This design was run with modified .lib files in place of the original ASAP7 PDK's. Gate delays, capacitances and power were changed (see the excerpt below), so these are not the results of the original ASAP7. The PDK's .lef, .gds and wire RC files are unchanged.

**src/rtl/if_id_queue_if.sv**
```systemverilog
// Fetch-to-decode handshake bundle for the instruction queue.
// master drives fetch/decode controls, slave is the queue.
interface if_id_queue_if #(
    parameter int ISIZE  = 16,
    parameter int IWIDTH = 32,
    parameter int DEPTH  = 2
);
    logic                     in_valid;
    logic [ISIZE-1:0]         in_pc;
    logic [IWIDTH-1:0]        in_instr;
    logic                     in_ready;
    logic                     pc_hold;
    logic                     out_valid;
    logic [ISIZE-1:0]         out_pc;
    logic [IWIDTH-1:0]        out_instr;
    logic                     out_ready;
    logic                     flush;
    logic [$clog2(DEPTH):0]   count;

    modport master (
        output in_valid, in_pc, in_instr, out_ready, flush,
        input  in_ready, pc_hold, out_valid, out_pc, out_instr, count
    );

    modport slave (
        input  in_valid, in_pc, in_instr, out_ready, flush,
        output in_ready, pc_hold, out_valid, out_pc, out_instr, count
    );
endinterface

```
**src/rtl/if_id_queue.sv**
```systemverilog
// Instruction fetch queue between PC register and decode.
// Small FIFO of {pc, instr}; holds the PC when full, drops all on flush.
module if_id_queue #(
    parameter int                ISIZE  = 16,
    parameter int                IWIDTH = 32,
    parameter int                DEPTH  = 2,
    parameter logic [IWIDTH-1:0] NOP    = '0
) (
    input logic           clk,
    input logic           rst,
    if_id_queue_if.slave  q
);
    localparam int AW = $clog2(DEPTH);
    localparam int CW = AW + 1;

    logic [ISIZE-1:0]  pc_mem    [DEPTH];
    logic [IWIDTH-1:0] instr_mem [DEPTH];
    logic [AW-1:0]     wptr;
    logic [AW-1:0]     rptr;
    logic [CW-1:0]     cnt;
    logic              full;
    logic              push;
    logic              pop;

    // in_ready depends only on registered count (and rst), never on pop
    assign full         = (cnt == CW'(DEPTH));
    assign q.in_ready   = ~full & ~rst;
    assign q.pc_hold    = ~q.in_ready;
    assign q.out_valid  = (cnt != '0);
    assign q.out_pc     = q.out_valid ? pc_mem[rptr] : '0;
    assign q.out_instr  = q.out_valid ? instr_mem[rptr] : NOP;
    assign q.count      = cnt;

    assign push = q.in_valid & q.in_ready & ~q.flush;
    assign pop  = q.out_valid & q.out_ready & ~q.flush;

    always_ff @(posedge clk) begin
        if (rst || q.flush) begin
            wptr <= '0;
            rptr <= '0;
            cnt  <= '0;
        end else begin
            if (push) wptr <= wptr + AW'(1);
            if (pop)  rptr <= rptr + AW'(1);
            unique case ({push, pop})
                2'b10:   cnt <= cnt + CW'(1);
                2'b01:   cnt <= cnt - CW'(1);
                default: cnt <= cnt;
            endcase
        end
    end

    // Storage is deliberately left unreset
    always_ff @(posedge clk) begin
        if (push) begin
            pc_mem[wptr]    <= q.in_pc;
            instr_mem[wptr] <= q.in_instr;
        end
    end
endmodule

```
**src/flat_wrapper.sv**
```systemverilog
// flat-port wrapper written by rule: the top's interface ports become plain ports
module if_id_queue_flat 
#(
    parameter int                ISIZE  = 16,
    parameter int                IWIDTH = 32,
    parameter int                DEPTH  = 2,
    parameter logic [IWIDTH-1:0] NOP    = '0
)
  (clk, rst, q_in_valid, q_in_pc, q_in_instr, q_out_ready, q_flush, q_in_ready, q_pc_hold, q_out_valid, q_out_pc, q_out_instr, q_count);
  if_id_queue_if #(.ISIZE(ISIZE), .IWIDTH(IWIDTH), .DEPTH(DEPTH)) q_i ();
  input logic clk;
  input logic rst;
  input wire logic [$bits(q_i.in_valid)-1:0] q_in_valid;
  input wire logic [$bits(q_i.in_pc)-1:0] q_in_pc;
  input wire logic [$bits(q_i.in_instr)-1:0] q_in_instr;
  input wire logic [$bits(q_i.out_ready)-1:0] q_out_ready;
  input wire logic [$bits(q_i.flush)-1:0] q_flush;
  output wire logic [$bits(q_i.in_ready)-1:0] q_in_ready;
  output wire logic [$bits(q_i.pc_hold)-1:0] q_pc_hold;
  output wire logic [$bits(q_i.out_valid)-1:0] q_out_valid;
  output wire logic [$bits(q_i.out_pc)-1:0] q_out_pc;
  output wire logic [$bits(q_i.out_instr)-1:0] q_out_instr;
  output wire logic [$bits(q_i.count)-1:0] q_count;
  assign q_i.in_valid = q_in_valid;
  assign q_i.in_pc = q_in_pc;
  assign q_i.in_instr = q_in_instr;
  assign q_i.out_ready = q_out_ready;
  assign q_i.flush = q_flush;
  assign q_in_ready = q_i.in_ready;
  assign q_pc_hold = q_i.pc_hold;
  assign q_out_valid = q_i.out_valid;
  assign q_out_pc = q_i.out_pc;
  assign q_out_instr = q_i.out_instr;
  assign q_count = q_i.count;
  if_id_queue #(.ISIZE(ISIZE), .IWIDTH(IWIDTH), .DEPTH(DEPTH), .NOP(NOP)) u_core (.clk(clk), .rst(rst), .q(q_i));
endmodule
```
**config.mk**
```make
export PLATFORM = asap7
export DESIGN_NAME = if_id_queue_flat
export DESIGN_NICKNAME = d
export VERILOG_FILES = /design/src/rtl/if_id_queue_if.sv /design/src/rtl/if_id_queue.sv /design/src/flat_wrapper.sv
export SDC_FILE = /design/constraint.sdc
export NUM_CORES = 1
export LEC_CHECK = 0
export BUFFER_PORTS_ARGS = -buffer_cell BUFx3_ASAP7_75t_R
export CORE_UTILIZATION = 25
export CORNER = WC
export CTS_BUF_LIST = BUFx2_ASAP7_75t_R
export CTS_CLUSTER_DIAMETER = 40
export DETAILED_ROUTE_END_ITERATION = 16
export PLACE_DENSITY = 0.49
export SLEW_MARGIN = 20
export SYNTH_ARGS = -nofsm -noshare
export SYNTH_HDL_FRONTEND = slang
export SYNTH_SLANG_ARGS = --single-unit
export WC_NLDM_LIB_FILES = /design/modified/asap7sc7p5t_AO_RVT_SS_nldm_211120.lib /design/modified/asap7sc7p5t_INVBUF_RVT_SS_nldm_220122.lib /design/modified/asap7sc7p5t_OA_RVT_SS_nldm_211120.lib /design/modified/asap7sc7p5t_SIMPLE_RVT_SS_nldm_211120.lib /design/modified/asap7sc7p5t_SEQ_RVT_SS_nldm_220123.lib
```
**constraint.sdc**
```tcl
# times in ps, capacitances in fF
create_clock -name clk -period 700 [get_ports clk]
set_input_delay 35 -clock clk [delete_from_list [all_inputs] [get_ports clk]]
set_output_delay 35 -clock clk [all_outputs]
set_load 1 [all_outputs]
```
**asap7_excerpts/config.mk**
```make
# From asap7/config.mk (excerpt)
# A value set with ?= is a default, which the design's own settings replace.
export DONT_USE_CELLS          = *x1p*_ASAP7* *xp*_ASAP7*
export DONT_USE_CELLS          += SDF* ICG*
export MIN_ROUTING_LAYER       ?= M2
export MIN_CLK_ROUTING_LAYER   ?= M4
export MAX_ROUTING_LAYER       ?= M7
```
**asap7_excerpts/tech.lef**
```lef
# From asap7/lef/asap7_tech_1x_201209.lef (excerpt)
LAYER M1
  TYPE ROUTING ;
  DIRECTION VERTICAL ;
  PITCH 0.036 ;
  WIDTH 0.018 ;
END M1
LAYER M2
  TYPE ROUTING ;
  DIRECTION HORIZONTAL ;
  WIDTH 0.018 ;
  PITCH 0.045 0.036 ;
END M2
LAYER M3
  TYPE ROUTING ;
  DIRECTION VERTICAL ;
  PITCH 0.036 ;
  WIDTH 0.018 ;
END M3
LAYER M4
  TYPE ROUTING ;
  DIRECTION HORIZONTAL ;
  PITCH 0.048 ;
  WIDTH 0.024 ;
END M4
LAYER M5
  TYPE ROUTING ;
  DIRECTION VERTICAL ;
  PITCH 0.048 ;
  WIDTH 0.024 ;
END M5
LAYER M6
  TYPE ROUTING ;
  DIRECTION HORIZONTAL ;
  PITCH 0.064 ;
  WIDTH 0.032 ;
END M6
LAYER M7
  TYPE ROUTING ;
  DIRECTION VERTICAL ;
  PITCH 0.064 ;
  WIDTH 0.032 ;
  TYPE ROUTING ;
  DIRECTION VERTICAL ;
END M7
# From asap7/lef/asap7sc7p5t_28_R_1x_220121a.lef (excerpt)
SITE asap7sc7p5t
  CLASS CORE ;
  SIZE 0.054 BY 0.270 ;
END asap7sc7p5t
```
**asap7_excerpts/setRC.tcl**
```tcl
# From asap7/setRC.tcl (excerpt)
# kohm/um and fF/um, for estimates until the routed wires are extracted.
set_layer_rc -layer M2 -resistance 4.62311E-02 -capacitance 1.84542E-01
set_layer_rc -layer M3 -resistance 3.63251E-02 -capacitance 1.53955E-01
set_layer_rc -layer M4 -resistance 2.03083E-02 -capacitance 1.89434E-01
set_layer_rc -layer M5 -resistance 1.93005E-02 -capacitance 1.71593E-01
set_layer_rc -layer M6 -resistance 1.18619E-02 -capacitance 1.76146E-01
set_layer_rc -layer M7 -resistance 1.25311E-02 -capacitance 1.47030E-01
set_wire_rc -signal -resistance 3.23151E-02 -capacitance 1.73323E-01
set_wire_rc -clock -resistance 5.13971E-02 -capacitance 1.44549E-01
```
**asap7_excerpts/modified/cells.lib**
```liberty
/* modified .lib: these are not the original PDK's values */
/* Excerpt of the modified library that the flow read. Cells: for some kinds of gate, the type with
   the most total area after synthesis of run 1. It also covers part of the worst setup path after
   layout of run 1. Some of that path's arcs have their delay table, with only the index points near
   the path's slews and loads. Of an arc's conditions, only those that set its delay on the path are
   kept. The other tables are samples, cut to their first index points. Units and nominal
   conditions, the same in each file, are given once. Other cells, attributes and tables are
   omitted. */
/* /design/modified/asap7sc7p5t_AO_RVT_SS_nldm_211120.lib (modified) */
library (asap7sc7p5t_AO_RVT_SS_nldm_211120) {
  delay_model : table_lookup;
  capacitive_load_unit (1,ff);
  leakage_power_unit : "1pW";
  time_unit : "1ps";
  voltage_unit : "1V";
  input_threshold_pct_fall : 50;
  input_threshold_pct_rise : 50;
  nom_voltage : 0.63;
  output_threshold_pct_fall : 50;
  output_threshold_pct_rise : 50;
  slew_lower_threshold_pct_fall : 10;
  slew_lower_threshold_pct_rise : 10;
  slew_upper_threshold_pct_fall : 90;
  slew_upper_threshold_pct_rise : 90;
  lu_table_template (delay_template_7x7_x1) {
    variable_1 : input_net_transition;
    variable_2 : total_output_net_capacitance;
  }
  cell (AOI21x1_ASAP7_75t_R) {
    area : 0.11664;
    leakage_power () {
      value : 3219.61;
    }
    pin (Y) {
      direction : output;
      function : "(!A1 * !B) + (!A2 * !B)";
      max_capacitance : 23.04;
      timing () {
        related_pin : "A1";
        timing_sense : negative_unate;
        timing_type : combinational;
        cell_rise (delay_template_7x7_x1) {
          index_1 ("5, 10, 20");
          index_2 ("0.36, 0.72");
          values ( \
            "12.5263, 15.0828", \
            "13.7627, 16.3379", \
            "16.1027, 18.8036" \
          );
        }
      }
    }
    pin (A1) {
      direction : input;
      capacitance : 1.06033;
    }
    pin (A2) {
      direction : input;
      capacitance : 0.911913;
    }
    pin (B) {
      direction : input;
      capacitance : 1.09834;
    }
  }
}
/* /design/modified/asap7sc7p5t_INVBUF_RVT_SS_nldm_220122.lib (modified) */
library (asap7sc7p5t_INVBUF_RVT_SS_nldm_211120) {
  lu_table_template (delay_template_7x7_x1) {
    variable_1 : input_net_transition;
    variable_2 : total_output_net_capacitance;
  }
  cell (BUFx2_ASAP7_75t_R) {
    area : 0.0729;
    leakage_power () {
      value : 1885.9;
    }
    pin (Y) {
      direction : output;
      function : "A";
      max_capacitance : 92.16;
    }
    pin (A) {
      direction : input;
      capacitance : 0.511565;
    }
  }
  cell (BUFx3_ASAP7_75t_R) {
    area : 0.08748;
    pin (Y) {
      direction : output;
      function : "A";
      max_capacitance : 92.16;
      timing () {
        related_pin : "A";
        timing_sense : positive_unate;
        timing_type : combinational;
        cell_fall (delay_template_7x7_x1) {
          index_1 ("10, 20, 40");
          index_2 ("1.44, 2.88");
          values ( \
            "38.0621, 42.9386", \
            "43.3244, 48.2059", \
            "53.3364, 58.1808" \
          );
        }
      }
    }
    pin (A) {
      direction : input;
      capacitance : 0.593584;
    }
  }
  cell (BUFx6f_ASAP7_75t_R) {
    area : 0.1458;
    pin (Y) {
      direction : output;
      function : "A";
      max_capacitance : 184.32;
      timing () {
        related_pin : "A";
        timing_sense : positive_unate;
        timing_type : combinational;
        cell_rise (delay_template_7x7_x1) {
          index_1 ("80, 160, 320");
          index_2 ("23.04, 46.08");
          values ( \
            "94.3047, 130.331", \
            "113.97, 149.923", \
            "140.98, 176.642" \
          );
        }
      }
    }
    pin (A) {
      direction : input;
      capacitance : 1.13043;
    }
  }
  cell (INVx1_ASAP7_75t_R) {
    area : 0.04374;
    leakage_power () {
      value : 685.943;
    }
    pin (Y) {
      direction : output;
      function : "!A";
      max_capacitance : 46.08;
      timing () {
        related_pin : "A";
        timing_sense : negative_unate;
        timing_type : combinational;
        cell_rise (delay_template_7x7_x1) {
          index_1 ("5, 10, 20");
          index_2 ("0.72, 1.44, 2.88");
          values ( \
            "9.43923, 13.8921, 22.6848", \
            "11.1202, 15.6038, 24.4065", \
            "14.4495, 19.0274, 27.8498" \
          );
        }
      }
    }
    pin (A) {
      direction : input;
      capacitance : 0.549828;
    }
  }
}
/* /design/modified/asap7sc7p5t_OA_RVT_SS_nldm_211120.lib (modified) */
library (asap7sc7p5t_OA_RVT_SS_nldm_211120) {
  lu_table_template (delay_template_7x7_x1) {
    variable_1 : input_net_transition;
    variable_2 : total_output_net_capacitance;
  }
  power_lut_template (power_template_7x7_x1) {
    variable_1 : input_transition_time;
    variable_2 : total_output_net_capacitance;
  }
  cell (OA211x2_ASAP7_75t_R) {
    area : 0.11664;
    leakage_power () {
      value : 3591.55;
    }
    pin (Y) {
      direction : output;
      function : "(A1 * B * C) + (A2 * B * C)";
      max_capacitance : 92.16;
      timing () {
        related_pin : "C";
        timing_sense : positive_unate;
        timing_type : combinational;
        when : "(A1 * A2 * B)";
        cell_fall (delay_template_7x7_x1) {
          index_1 ("10, 20, 40");
          index_2 ("1.44, 2.88, 5.76");
          values ( \
            "50.0625, 55.5904, 64.2617", \
            "53.0251, 58.5622, 67.1908", \
            "59.5572, 65.0632, 73.7317" \
          );
        }
      }
      internal_power () {
        related_pin : "C";
        when : "(!A1 * A2 * B)";
        rise_power (power_template_7x7_x1) {
          index_1 ("5, 10, 20");
          index_2 ("1.44, 2.88, 5.76");
          values ( \
            "0.113921, 0.116907, 0.121151", \
            "0.113386, 0.11638, 0.120664", \
            "0.112442, 0.115674, 0.119898" \
          );
        }
      }
    }
    pin (A1) {
      direction : input;
      capacitance : 0.438942;
    }
    pin (A2) {
      direction : input;
      capacitance : 0.466961;
    }
    pin (B) {
      direction : input;
      capacitance : 0.353994;
    }
    pin (C) {
      direction : input;
      capacitance : 0.363901;
    }
  }
}
/* /design/modified/asap7sc7p5t_SIMPLE_RVT_SS_nldm_211120.lib (modified) */
library (asap7sc7p5t_SIMPLE_RVT_SS_nldm_211120) {
  lu_table_template (delay_template_7x7_x1) {
    variable_1 : input_net_transition;
    variable_2 : total_output_net_capacitance;
  }
  power_lut_template (power_template_7x7_x1) {
    variable_1 : input_transition_time;
    variable_2 : total_output_net_capacitance;
  }
  cell (AND2x2_ASAP7_75t_R) {
    area : 0.08748;
    leakage_power () {
      value : 2552.06;
    }
    pin (Y) {
      direction : output;
      function : "(A * B)";
      max_capacitance : 92.16;
      timing () {
        related_pin : "A";
        timing_sense : positive_unate;
        timing_type : combinational;
        cell_rise (delay_template_7x7_x1) {
          index_1 ("5, 10, 20");
          index_2 ("1.44, 2.88, 5.76");
          values ( \
            "39.6642, 47.6174, 61.6252", \
            "41.663, 49.6122, 63.6299", \
            "45.3349, 53.2594, 67.2727" \
          );
        }
      }
    }
    pin (A) {
      direction : input;
      capacitance : 0.308772;
    }
    pin (B) {
      direction : input;
      capacitance : 0.338368;
    }
  }
  cell (NAND2x1_ASAP7_75t_R) {
    area : 0.08748;
    leakage_power () {
      value : 1091.29;
    }
    pin (Y) {
      direction : output;
      function : "(!A) + (!B)";
      max_capacitance : 46.08;
      timing () {
        related_pin : "B";
        timing_sense : negative_unate;
        timing_type : combinational;
        cell_fall (delay_template_7x7_x1) {
          index_1 ("80, 160, 320");
          index_2 ("0.72, 1.44, 2.88");
          values ( \
            "27.2948, 35.6574, 48.9279", \
            "34.3312, 46.0185, 64.244", \
            "41.9265, 57.8601, 83.1986" \
          );
        }
      }
      internal_power () {
        related_pin : "B";
        rise_power (power_template_7x7_x1) {
          index_1 ("5, 10, 20");
          index_2 ("0.72, 1.44, 2.88");
          values ( \
            "0.122319, 0.126145, 0.128928", \
            "0.117295, 0.122086, 0.125404", \
            "0.113394, 0.115978, 0.120815" \
          );
        }
      }
    }
    pin (A) {
      direction : input;
      capacitance : 0.82316;
    }
    pin (B) {
      direction : input;
      capacitance : 0.822755;
    }
  }
  cell (NOR2x1_ASAP7_75t_R) {
    area : 0.08748;
    leakage_power () {
      value : 1217.28;
    }
    pin (Y) {
      direction : output;
      function : "(!A * !B)";
      max_capacitance : 46.08;
      timing () {
        related_pin : "A";
        timing_sense : negative_unate;
        timing_type : combinational;
        cell_rise (delay_template_7x7_x1) {
          index_1 ("5, 10, 20");
          index_2 ("0.72, 1.44");
          values ( \
            "12.4108, 16.5494", \
            "13.8634, 18.0326", \
            "16.378, 20.5784" \
          );
        }
      }
    }
    pin (A) {
      direction : input;
      capacitance : 0.639339;
    }
    pin (B) {
      direction : input;
      capacitance : 0.649845;
    }
  }
  cell (OR3x1_ASAP7_75t_R) {
    area : 0.08748;
    leakage_power () {
      value : 1225.77;
    }
    pin (Y) {
      direction : output;
      function : "(A) + (B) + (C)";
      max_capacitance : 46.08;
      timing () {
        related_pin : "A";
        timing_sense : positive_unate;
        timing_type : combinational;
        cell_rise (delay_template_7x7_x1) {
          index_1 ("5, 10");
          index_2 ("0.72, 1.44");
          values ( \
            "22.5234, 28.2294", \
            "24.5653, 30.2994" \
          );
        }
      }
    }
    pin (A) {
      direction : input;
      capacitance : 0.406392;
    }
    pin (B) {
      direction : input;
      capacitance : 0.378068;
    }
    pin (C) {
      direction : input;
      capacitance : 0.378454;
    }
  }
  cell (XOR2x2_ASAP7_75t_R) {
    area : 0.16038;
    leakage_power () {
      value : 3818.17;
    }
    pin (Y) {
      direction : output;
      function : "(A * !B) + (!A * B)";
      max_capacitance : 92.16;
      timing () {
        related_pin : "A";
        timing_sense : positive_unate;
        timing_type : combinational;
        when : "!B";
        cell_rise (delay_template_7x7_x1) {
          index_1 ("5, 10");
          index_2 ("1.44, 2.88");
          values ( \
            "47.947, 56.8092", \
            "50.0611, 58.9044" \
          );
        }
      }
    }
    pin (A) {
      direction : input;
      capacitance : 0.669331;
    }
    pin (B) {
      direction : input;
      capacitance : 0.711913;
    }
  }
}
/* /design/modified/asap7sc7p5t_SEQ_RVT_SS_nldm_220123.lib (modified) */
library (asap7sc7p5t_SEQ_RVT_SS_nldm_220123) {
  lu_table_template (delay_template_7x7) {
    variable_1 : input_net_transition;
    variable_2 : total_output_net_capacitance;
  }
  power_lut_template (passive_power_template_7x1) {
    variable_1 : input_transition_time;
  }
  cell (DFFHQNx1_ASAP7_75t_R) {
    area : 0.2916;
    leakage_power () {
      value : 2676;
    }
    pin (QN) {
      direction : output;
      function : "IQN";
      max_capacitance : 46.08;
    }
    pin (CLK) {
      direction : input;
      capacitance : 0.326046;
      internal_power () {
        when : "(!D * !QN)";
        fall_power (passive_power_template_7x1) {
          index_1 ("5, 10");
          values ( \
            "0.279807, 0.278503" \
          );
        }
      }
    }
    pin (D) {
      direction : input;
      capacitance : 0.38305;
    }
    ff (IQN,IQNN) {
      clocked_on : "CLK";
      next_state : "!D";
    }
  }
  cell (DFFHQNx3_ASAP7_75t_R) {
    area : 0.32076;
    pin (QN) {
      direction : output;
      function : "IQN";
      max_capacitance : 92.16;
      timing () {
        related_pin : "CLK";
        timing_sense : non_unate;
        timing_type : rising_edge;
        cell_rise (delay_template_7x7) {
          index_1 ("40, 80, 160");
          index_2 ("23.04, 46.08, 92.16");
          values ( \
            "142.266, 187.032, 272.663", \
            "151.257, 196.024, 281.654", \
            "164.029, 208.791, 294.441" \
          );
        }
      }
    }
    pin (CLK) {
      direction : input;
      capacitance : 0.326656;
    }
    pin (D) {
      direction : input;
      capacitance : 0.383279;
    }
    ff (IQN,IQNN) {
      clocked_on : "CLK";
      next_state : "!D";
    }
  }
}
```
The following results are with the modified .lib, not the original.
* Use of the excerpt's cells after synthesis of run 1
Cells by type:
- DFFHQNx1 | number 101, area 29.452 um2
- NAND2x1 | number 98, area 8.573 um2
- OA211x2 | number 50, area 5.832 um2
- BUFx2 | number 77, area 5.613 um2
- AOI21x1 | number 48, area 5.599 um2
- INVx1 | number 53, area 2.318 um2
- BUFx3 | number 7, area 0.612 um2
- BUFx6f | number 4, area 0.583 um2
- AND2x2 | number 5, area 0.437 um2
- NOR2x1 | number 3, area 0.262 um2
- XOR2x2 | number 1, area 0.160 um2
- OR3x1 | number 1, area 0.087 um2
- other types (8) | number 113, area 11.606 um2
- total | number 561, area 71.136 um2

* Worst setup path after layout of run 1, arc by arc
With extracted wires. A load is pins plus wire; the timer also models wire resistance, so a delay can differ from the table's value at that load.
Start of the path: path kind register -> output, clock arrival at the launching flip-flop 154.2 ps
Arcs:
- DFFHQNx3 | timing arc CLK to QN, transitions rise to rise, wire delay to the input 0.0 ps, slew at the input 88.0 ps, load 43.20 fF, arc delay 185.1 ps
- BUFx6f | timing arc A to Y, transitions rise to rise, wire delay to the input 6.5 ps, slew at the input 214.8 ps, load 27.15 fF, arc delay 124.0 ps
- NAND2x1 | timing arc B to Y, transitions rise to fall, wire delay to the input 10.3 ps, slew at the input 118.9 ps, load 0.71 fF, arc delay 30.6 ps
- OA211x2 | timing arc C to Y, transitions fall to fall, wire delay to the input 0.1 ps, slew at the input 37.9 ps, load 0.70 fF, arc delay 56.0 ps
- BUFx3 | timing arc A to Y, transitions fall to fall, wire delay to the input 0.1 ps, slew at the input 18.0 ps, load 1.12 fF, arc delay 41.2 ps
End of the path: arrival time 608.1 ps, required time 665.0 ps, path slack 56.9 ps

The following results are with the modified .lib, not the original.
==> results.cfg, run 1 <==
[status]
status = finished, final reports clean

[global_routing]
grtUsageTotal_pct = 5.42
grt_pass1_vias = 5374
overflow = 0
grt_max_degree = 54
grt_pass1_wl_mm = 2.51

[setup_path]
worstPathCellList = BUFx6f -> NAND2x1 -> OA211x2 -> BUFx3
reg2reg_from = u_core.wptr$_SDFFE_PP0P_
arrival_ps = 608
cp-end-kind = primary output
slowest_delay_ps = 185
critPathKind = reg -> out
crit_required_ps = 665
crit_fanout = 53
reg2reg_slack_ps = 141
reg2reg_depth = 6
start_kind = flip-flop
reg2reg_to = u_core.instr_mem[1][7]$_DFFE_PP_
critPathSlowestCell = DFFHQNx3

[floorplan]
start_util_pct = 25.3
die_h_um = 18.9
coreArea_um2 = 281
num_rows = 62
fp.dieArea_um2 = 356
chipWidth_um = 18.9
ios = 106

[synth]
yosysWarnings = 1
syn_area_per_cell_um2 = 0.127
ys_seq_area_share_pct = 41.4
synth.distinct_cells = 20
yosysMostFrequentCell = DFFHQNx1
synth_cells = 561
syn-cell-area_um2 = 71.1
synth-seq-cells = 101
synth_nets = 614
synth_flop_cell = DFFHQNx1
synth.area.top_cells = DFFHQNx1 (41%), NAND2x1 (12%), OA211x2 (8.2%)
post-synth-top-area-fraction_pct = 41.4
synth_top_area_cell = DFFHQNx1
synthArstFlopShare_pct = 0
synthTopCellsByCount = DFFHQNx1 (101), NAND2x1 (98), BUFx2 (77)

[cts]
clk_pin_slew_ps = 93
cts.sinks = 101
cts_buffer_depth = 2
numCtsBuffers = 9
cts_root_buffer = BUFx2
htreeDepth = 3
tritoncts = done
clk_latency_ps = 152
cts_setup_buffers = 0

[detailed_routing]
vias = 5517
postRouteAntennaNets = 0
dr.pass1.iters = 3
wire_per_inst_um = 1.73
wirelength_mm = 1.62
viasPerCell = 5.93
drt_iter0_markers = 87
drc = 0

[worst_hold_path]
hp-class = in -> reg
hold_path_end = u_core.pc_mem[0][3]$_DFFE_PP_
min-delay-start = q_in_pc[3]
holdPathStages = 5

[sta]
finalHoldViolCount = 0
maxSlewViolCount = 0
finalSetupTns_ps = 0
post-route-period-util_pct = 91.9
finalSetupViolCount = 0
max_slew.worst_pin.slew_ps = 226
rsz0062_at_grt = no
finClkSkew_ps = 12.3
timing.final.crit_period_ps = 643
maxSlewHeadroom_pct = 29.5
timing.fmax_ghz = 1.55

[power]
seqPwrFrac_pct = 48.1
power.leakage_nw = 1340
power_density_mw_per_mm2 = 2950
comb_power_share_pct = 34.9
switchingPower_mw = 0.0945
swShare_pct = 34.1
ir_worst_vdd_mv = 0.705
p_clk_share_pct = 17.0
internal_power_mw = 0.181

[final_layout]
synthToLayoutAreaGrowth_pct = 31.8
drive_above_1_share_pct = 55.9
finalNetCount = 856
n_antenna_cell = 0
fin_util_pct = 33.4

[flow_run]
cap_violations = 0

[place]
finalWeightedCongestion = 0.513
portBuffers = 105
dp_hpwl_mm = 1.04
## cells in the final DEF (no fill, tap or decap), types with 2 or more instances in the layout
| cell | n |
|---|---|
| BUFx2 | 216 |
| NAND2x1 | 98 |
| DFFHQNx3 | 2 |
| AND3x1 | 2 |
| INVx2 | 3 |
| INVx1 | 54 |
| AO21x1 | 50 |
| DFFHQNx1 | 99 |
| BUFx6f | 3 |
| BUFx3 | 108 |
| AND2x2 | 5 |
| BUFx5 | 2 |
| OA211x2 | 50 |
| NOR2x1 | 3 |
| OA21x2 | 53 |
| INVx4 | 2 |
| AOI21x1 | 48 |
## state kept, by name, indices dropped and copies added, names as in the netlist, named ones only
signal	cells
u_core.pc_mem	32
u_core.instr_mem	64
u_core.q.count	2
u_core.wptr	1
u_core.rptr	1
## worst max-delay path, delay by kind of cell (launching register included)
| family | cells | cell delay (ps) |
|---|---|---|
| AOI/OAI and AO/OA | 1 | 56 |
| DFF | 1 | 185 |
| and+or+nand+nor | 1 | 31 |
| buffers and inverters | 2 | 165 |
## kinds of logic after synthesis
kind of cell	share of synthesized area [%]
simple gates	13.6
buf+inv	14.4
flops	41.4
xor+xnor	0.225
compound gates	30.4
## per-layer routing
metal	GRT usage, %	vias to the layer above	routed length [µm]
M5	1.93	0	64
M4	1.71	74	90
M3	11.4	222	820
M2	11.3	2939	639
M7	0	-	0
M1	-	2282	-
M6	0	0	0
## metrics by stage
step / power, mW / std cells / cell area (µm²) / hold slack [ps] / setup slack, ps
2_1_floorplan: 0.196 / 561 / 71.1 / 49.7 / 303
3_3_place_gp: 0.208 / 707 / 77.1 / 84.8 / 150
3_5_place_dp: 0.211 / 711 / 77.8 / 85.0 / 203
4_1_cts: 0.274 / 872 / 89.5 / -94.2 / 45.2
5_1_grt: 0.292 / 931 / 93.8 / 12.1 / 11.7
6_report: 0.277 / 931 / 93.8 / 29.6 / 56.9
## final cells by class
cell class / instances / area (µm²)
clock inverters: 6 / 0.394
inverters: 54 / 2.39
flip-flops and latches: 101 / 29.5
repair buffers: 323 / 25.8
well taps: 124 / 3.62
multi-input cells: 314 / 31.4
clock buffers: 9 / 0.656
fillers: 1344 / 187
## power groups by stage
stage,Sequential [mW],Clock (mW),Combinational (mW)
6_report,0.133,0.0470,0.0967
5_1_grt,0.136,0.0531,0.103
4_1_cts,0.134,0.0490,0.0911
3_5_place_dp,0.137,0,0.0742
3_3_place_gp,0.136,0,0.0721
2_1_floorplan,0.134,0,0.0627
## worst max-delay path by stage
stage          slack [ps]                                to                           start
2_1_floorplan         303                    q_out_instr[0]                       flip-flop
3_3_place_gp          150          u_core.rptr$_SDFFE_PP0P_  u_core.q.count[0]$_SDFFE_PP0P_
3_5_place_dp          203  u_core.instr_mem[1][8]$_DFFE_PP_        u_core.wptr$_SDFFE_PP0P_
4_1_cts                45                       q_out_pc[4]                       flip-flop
5_1_grt                12                       q_out_pc[4]                       flip-flop
6_report               57                       q_out_pc[4]                       flip-flop
## what timing repair did
| action | 4_1_cts | 5_1_grt |
|---|---|---|
| setup endpoints to repair | 0 | 0 |
| resized for setup | 0 | 0 |
| hold buffers | 146 | 59 |
| hold endpoints to repair | 101 | 31 |
No activity file was read; power rests on OpenSTA's default activity.
==> inputs of run 2 (changes only) <==
Settings changed: CTS_BUF_LIST BUFx2_ASAP7_75t_R to BUFx16f_ASAP7_75t_R, REMOVE_ABC_BUFFERS from default to 1.
The following results are with the modified .lib, not the original.
==> run 2 against run 1 <==
Effect of this change:
- final area shrank 9.6%
- setup slack gained 75 ps
- count of clock-buffer cells in the layout is the same
- sequential power is essentially flat
- global-route usage shrank 0.28 points
- die area is the same
- flip-flop and latch count is the same
- worst hold slack lost 25 ps
- non-clock buffer count shrank 155
- combinational power shrank 20%
- critical path type unchanged
- critical endpoint is now q_out_instr[20]
==> results.cfg, run 2 (synthesized netlist as in run 1, its figures left out) <==
[floorplan]
ios = 106
fp.dieArea_um2 = 356
num_rows = 62
chipWidth_um = 18.9
coreArea_um2 = 281
start_util_pct = 25.3
die_h_um = 18.9

[cts]
numCtsBuffers = 9
htreeDepth = 3
cts_setup_buffers = 0
cts.sinks = 101
cts_root_buffer = BUFx16f
clk_pin_slew_ps = 22
tritoncts = done
cts_resized = 0
cts_buffer_depth = 2
clk_latency_ps = 100

[global_routing]
grtUsageTotal_pct = 5.14
overflow = 0
grt_pass1_wl_mm = 2.35
use_m4_pct = 1.67
grt_pass1_vias = 4718
grt_max_degree = 54
use_m3_pct = 9.38
gr-usage-m2_pct = 12.2
busiest_layer = M2

[detailed_routing]
wl_m4_um = 84
wire_per_inst_um = 1.89
viasPerCell = 6.17
vias = 4789
drc = 0
drt-m2-wl_um = 671
postRouteAntennaNets = 0
wirelength_mm = 1.47
dr.pass1.iters = 3
m3_length_um = 649
drt_iter0_markers = 112

[place]
dp_cells = 708
finalWeightedCongestion = 0.503
portBuffers = 105
dp_hpwl_um = 993

[flow_run]
cap_violations = 0

[sta]
post-route-period-util_pct = 81.2
fin_hold_ws_ps = 4.33
finalSetupViolCount = 0
finalSetupTns_ps = 0
finClkSkew_ps = 6.75
maxSlewViolCount = 0
timing.final.crit_period_ps = 568
max_slew.worst_pin.slew_ps = 217
rsz0062_at_grt = no
maxSlewHeadroom_pct = 32.2
finalHoldViolCount = 0
timing.fmax_ghz = 1.76

[final_layout]
largest_register_ffs = 64
synthToLayoutAreaGrowth_pct = 19.1
stdcell_count = 776
finalNetCount = 701
final_cell_mix = BUFx3 (107), DFFHQNx1 (99), NAND2x1 (98), INVx1 (55), BUFx2 (54)
drive_above_1_share_pct = 45.2
fill_cells = 1290
final_common_cell = BUFx3
top_register = u_core.instr_mem
fin_util_pct = 30.1
n_antenna_cell = 0

[worst_hold_path]
min-delay-start = q_out_ready
hold_path_end = u_core.rptr$_SDFFE_PP0P_
hp-class = in -> reg
holdPathStages = 3

[setup_path]
start_kind = flip-flop
cp-end-kind = primary output
reg2reg_depth = 5
critPathKind = reg -> out
arrival_ps = 533
reg2reg_slack_ps = 218
reg2reg_from = u_core.wptr$_SDFFE_PP0P_
reg2reg_to = u_core.instr_mem[1][16]$_DFFE_PP_
crit_fanout = 53
crit_required_ps = 665

[power]
ir_worst_vdd_mv = 1.27
power.leakage_nw = 1240
power_density_mw_per_mm2 = 3660

[status]
status = finished, final reports clean
run 2: routing by layer:
layer  share of wire, %  vias up
M3                   44      188
M6                    0        0
M2                   46     2562
M4                  5.7       67
M1                    -     1972
M7                    0        -
M5                  4.4        0
run 2: worst max-delay path: stages (launching register included):
cell      delay [ps]
DFFHQNx3         173
BUFx3            124
NAND2x1           27
OA211x2           55
BUFx3             43
run 2: where the power goes:
group	total (mW)	switching, mW	internal [mW]
clock network	0.100	0.0433	0.0568
logic	0.0769	0.0309	0.0451
registers	0.133	0.0206	0.112
run 2: final cells by class:
type	count	area (µm²)	area share, %
clock inverters	6	0.335	0.396
well taps	124	3.62	4.27
flip-flops and latches	101	29.5	34.8
multi-input cells	314	31.4	37.1
inverters	54	2.39	2.82
clock buffers	9	2.89	3.41
repair buffers	168	14.6	17.2
run 2: worst max-delay path by stage:
stage                                  start                                to  slack, ps  cells past startpoint
finish                             flip-flop                   q_out_instr[20]        132                      4
global route                       flip-flop                   q_out_instr[20]        107                      4
CTS                                flip-flop                   q_out_instr[20]        125                      4
detailed placement  u_core.wptr$_SDFFE_PP0P_    u_core.pc_mem[1][12]$_DFFE_PP_        219                      5
global placement    u_core.wptr$_SDFFE_PP0P_  u_core.instr_mem[1][3]$_DFFE_PP_        224                      5
floorplan           u_core.wptr$_SDFFE_PP0P_  u_core.instr_mem[1][0]$_DFFE_PP_       -116                      3
run 2: metrics by stage:
step / setup slack, ps / area (µm²) / power, mW
5_1_grt: 107 / 84.7 / 0.325
3_3_place_gp: 224 / 77.2 / 0.208
4_1_cts: 125 / 84.1 / 0.313
6_report: 132 / 84.7 / 0.310
2_1_floorplan: -116 / 63.3 / 0.191
3_5_place_dp: 219 / 77.2 / 0.210
run 2: repair_timing:
action | CTS | global route
setup endpoints to repair | 0 | 0
hold buffers | 51 | 0
endpoints found under the hold margin | 99 | 0
==> inputs of run 3 (changes only) <==
Clock period 700 ps to 553 ps, I/O delays scaled along.
The following results are with the modified .lib, not the original.
==> run 3 against run 2 <==
Effect of this change:
- final area increased by 1.6%
- critical path depth unchanged
- first-iteration DRC count decreased by 41%
- clock skew about the same
- global-route usage increased by 0.087 points
- final cell count increased by 1.4%
- largest cell class unchanged
- largest power group unchanged
- highest routed layer unchanged
==> results.cfg, run 3 (synthesized netlist as in run 1, its figures left out) <==
[floorplan]
num_rows = 62
ios = 106
die_h_um = 18.9
coreArea_um2 = 281
chipWidth_um = 18.9
start_util_pct = 25.3
fp.dieArea_um2 = 356

[cts]
clk_pin_slew_ps = 25
cts_buffer_depth = 2
cts_setup_buffers = 0
clk_latency_ps = 100
htreeDepth = 3
cts.sinks = 101
cts_root_buffer = BUFx16f
numCtsBuffers = 9
tritoncts = done

[place]
dp_hpwl_mm = 1.03
finalWeightedCongestion = 0.504
portBuffers = 105

[setup_path]
cp-end-kind = primary output
arrival_ps = 488
crit_fanout = 28
worstPathCellList = NAND2x1 -> BUFx2 -> OA211x2 -> BUFx3
crit_required_ps = 525
critPathSlowestCell = BUFx2
reg2reg_slack_ps = 91
slowest_delay_ps = 114
start_kind = flip-flop
critPathKind = reg -> out

[sta]
timing.fmax_ghz = 1.94
finalHoldViolCount = 0
maxSlewViolCount = 0
maxSlewHeadroom_pct = 29.3
finalSetupViolCount = 0
post-route-period-util_pct = 93.2
rsz0062_at_grt = no
timing.final.crit_period_ps = 516
fin_hold_ws_ps = 10.2
max_slew.worst_pin.slew_ps = 226
finClkSkew_ps = 6.74

[final_layout]
largest_register_ffs = 64
fin_util_pct = 30.6
drive_above_1_share_pct = 46.2
synthToLayoutAreaGrowth_pct = 21.0
finalNetCount = 711
n_antenna_cell = 0
final_common_cell = BUFx3
top_register = u_core.instr_mem
final_cell_mix = BUFx3 (111), DFFHQNx1 (99), NAND2x1 (98), BUFx2 (56), INVx1 (55)

[detailed_routing]
postRouteAntennaNets = 0
drc = 0
dr.pass1.iters = 4
drt_iter0_markers = 66
wire_per_inst_um = 1.90
viasPerCell = 6.25
wirelength_mm = 1.50
vias = 4917

[status]
status = finished, final reports clean

[global_routing]
grt_pass1_vias = 4839
grt_pass1_wl_mm = 2.39
grtUsageTotal_pct = 5.23
overflow = 0
grt_max_degree = 48

[power]
ir_worst_vdd_mv = 1.53
power.leakage_nw = 1280
power_density_mw_per_mm2 = 4680
power_mw = 0.403

[flow_run]
cap_violations = 0

[worst_hold_path]
hp-class = in -> reg
==> run 3: changes by cell type in the layout (fill, tap and decap cells not counted) <==
cell	delta
BUFx3	+4
BUFx2	+2
BUFx5	-2
BUFx12f	-1
INVx2	-1
BUFx6f	+5
INVx3	+1
BUFx10	+3
==> run 3: critical path, delay by kind of cell (launching register included) <==
family / cells / cell delay (ps)
buffers and inverters: 2 / 158
AO/OA/AOI/OAI: 1 / 89
AND/OR/NAND/NOR: 1 / 34
flip-flops: 1 / 101
==> run 3: path summary, 6_finish.rpt <==
check	from	endpoint	cells after the start
max	u_core.q.count[0]$_SDFFE_PP0P_	q_out_instr[7]	4
min	q_in_instr[30]	u_core.instr_mem[1][30]$_DFFE_PP_	3
max reg2reg	u_core.wptr$_SDFFE_PP0P_	u_core.pc_mem[1][4]$_DFFE_PP_	5
min reg2reg	u_core.pc_mem[1][1]$_DFFE_PP_	u_core.pc_mem[1][1]$_DFFE_PP_	2
==> run 3: metrics by stage <==
step | cells | TNS (ps) | instance area (µm²) | worst slack (ps)
2_1_floorplan | 469 | -16352 | 63.3 | -263
3_3_place_gp | 714 | 0 | 77.9 | 99.6
3_5_place_dp | 714 | 0 | 77.9 | 88.4
4_1_cts | 783 | 0 | 85.3 | 27.7
5_1_grt | 787 | 0 | 86.1 | 7.43
6_report | 787 | 0 | 86.1 | 37.3
==> run 3: timing repair <==
item,CTS,global route
hold endpoints to repair,99,0
setup endpoints to repair,0,0
hold buffers,53,0
resized for setup,0,0
==> run 3: area by class of cell <==
cell class                      instances  area (µm²)
Inverter                               54        2.39
Multi-Input combinational cell        314        31.4
Fill cell                            1285         195
Clock inverter                          6       0.350
Sequential cell                       101        29.5
Tap cell                              124        3.62
Timing Repair Buffer                  178        15.6
Clock buffer                           10        3.21
==> run 3: layer usage <==
metal  wire length [µm]  vias to the layer above  global-route usage (%)
M7                    0                        -                       0
M6                    0                        0                       0
M5                   54                        0                    1.64
M4                   83                       62                    1.80
M3                  696                      205                    10.0
M2                  663                     2657                    12.1
M1                    -                     1993                       -
==> run 3: power breakdown <==
part / switching (mW) / internal (mW) / total, mW
Sequential: 0.0263 / 0.142 / 0.169
Clock: 0.0564 / 0.0798 / 0.136
Combinational: 0.0393 / 0.0575 / 0.0978
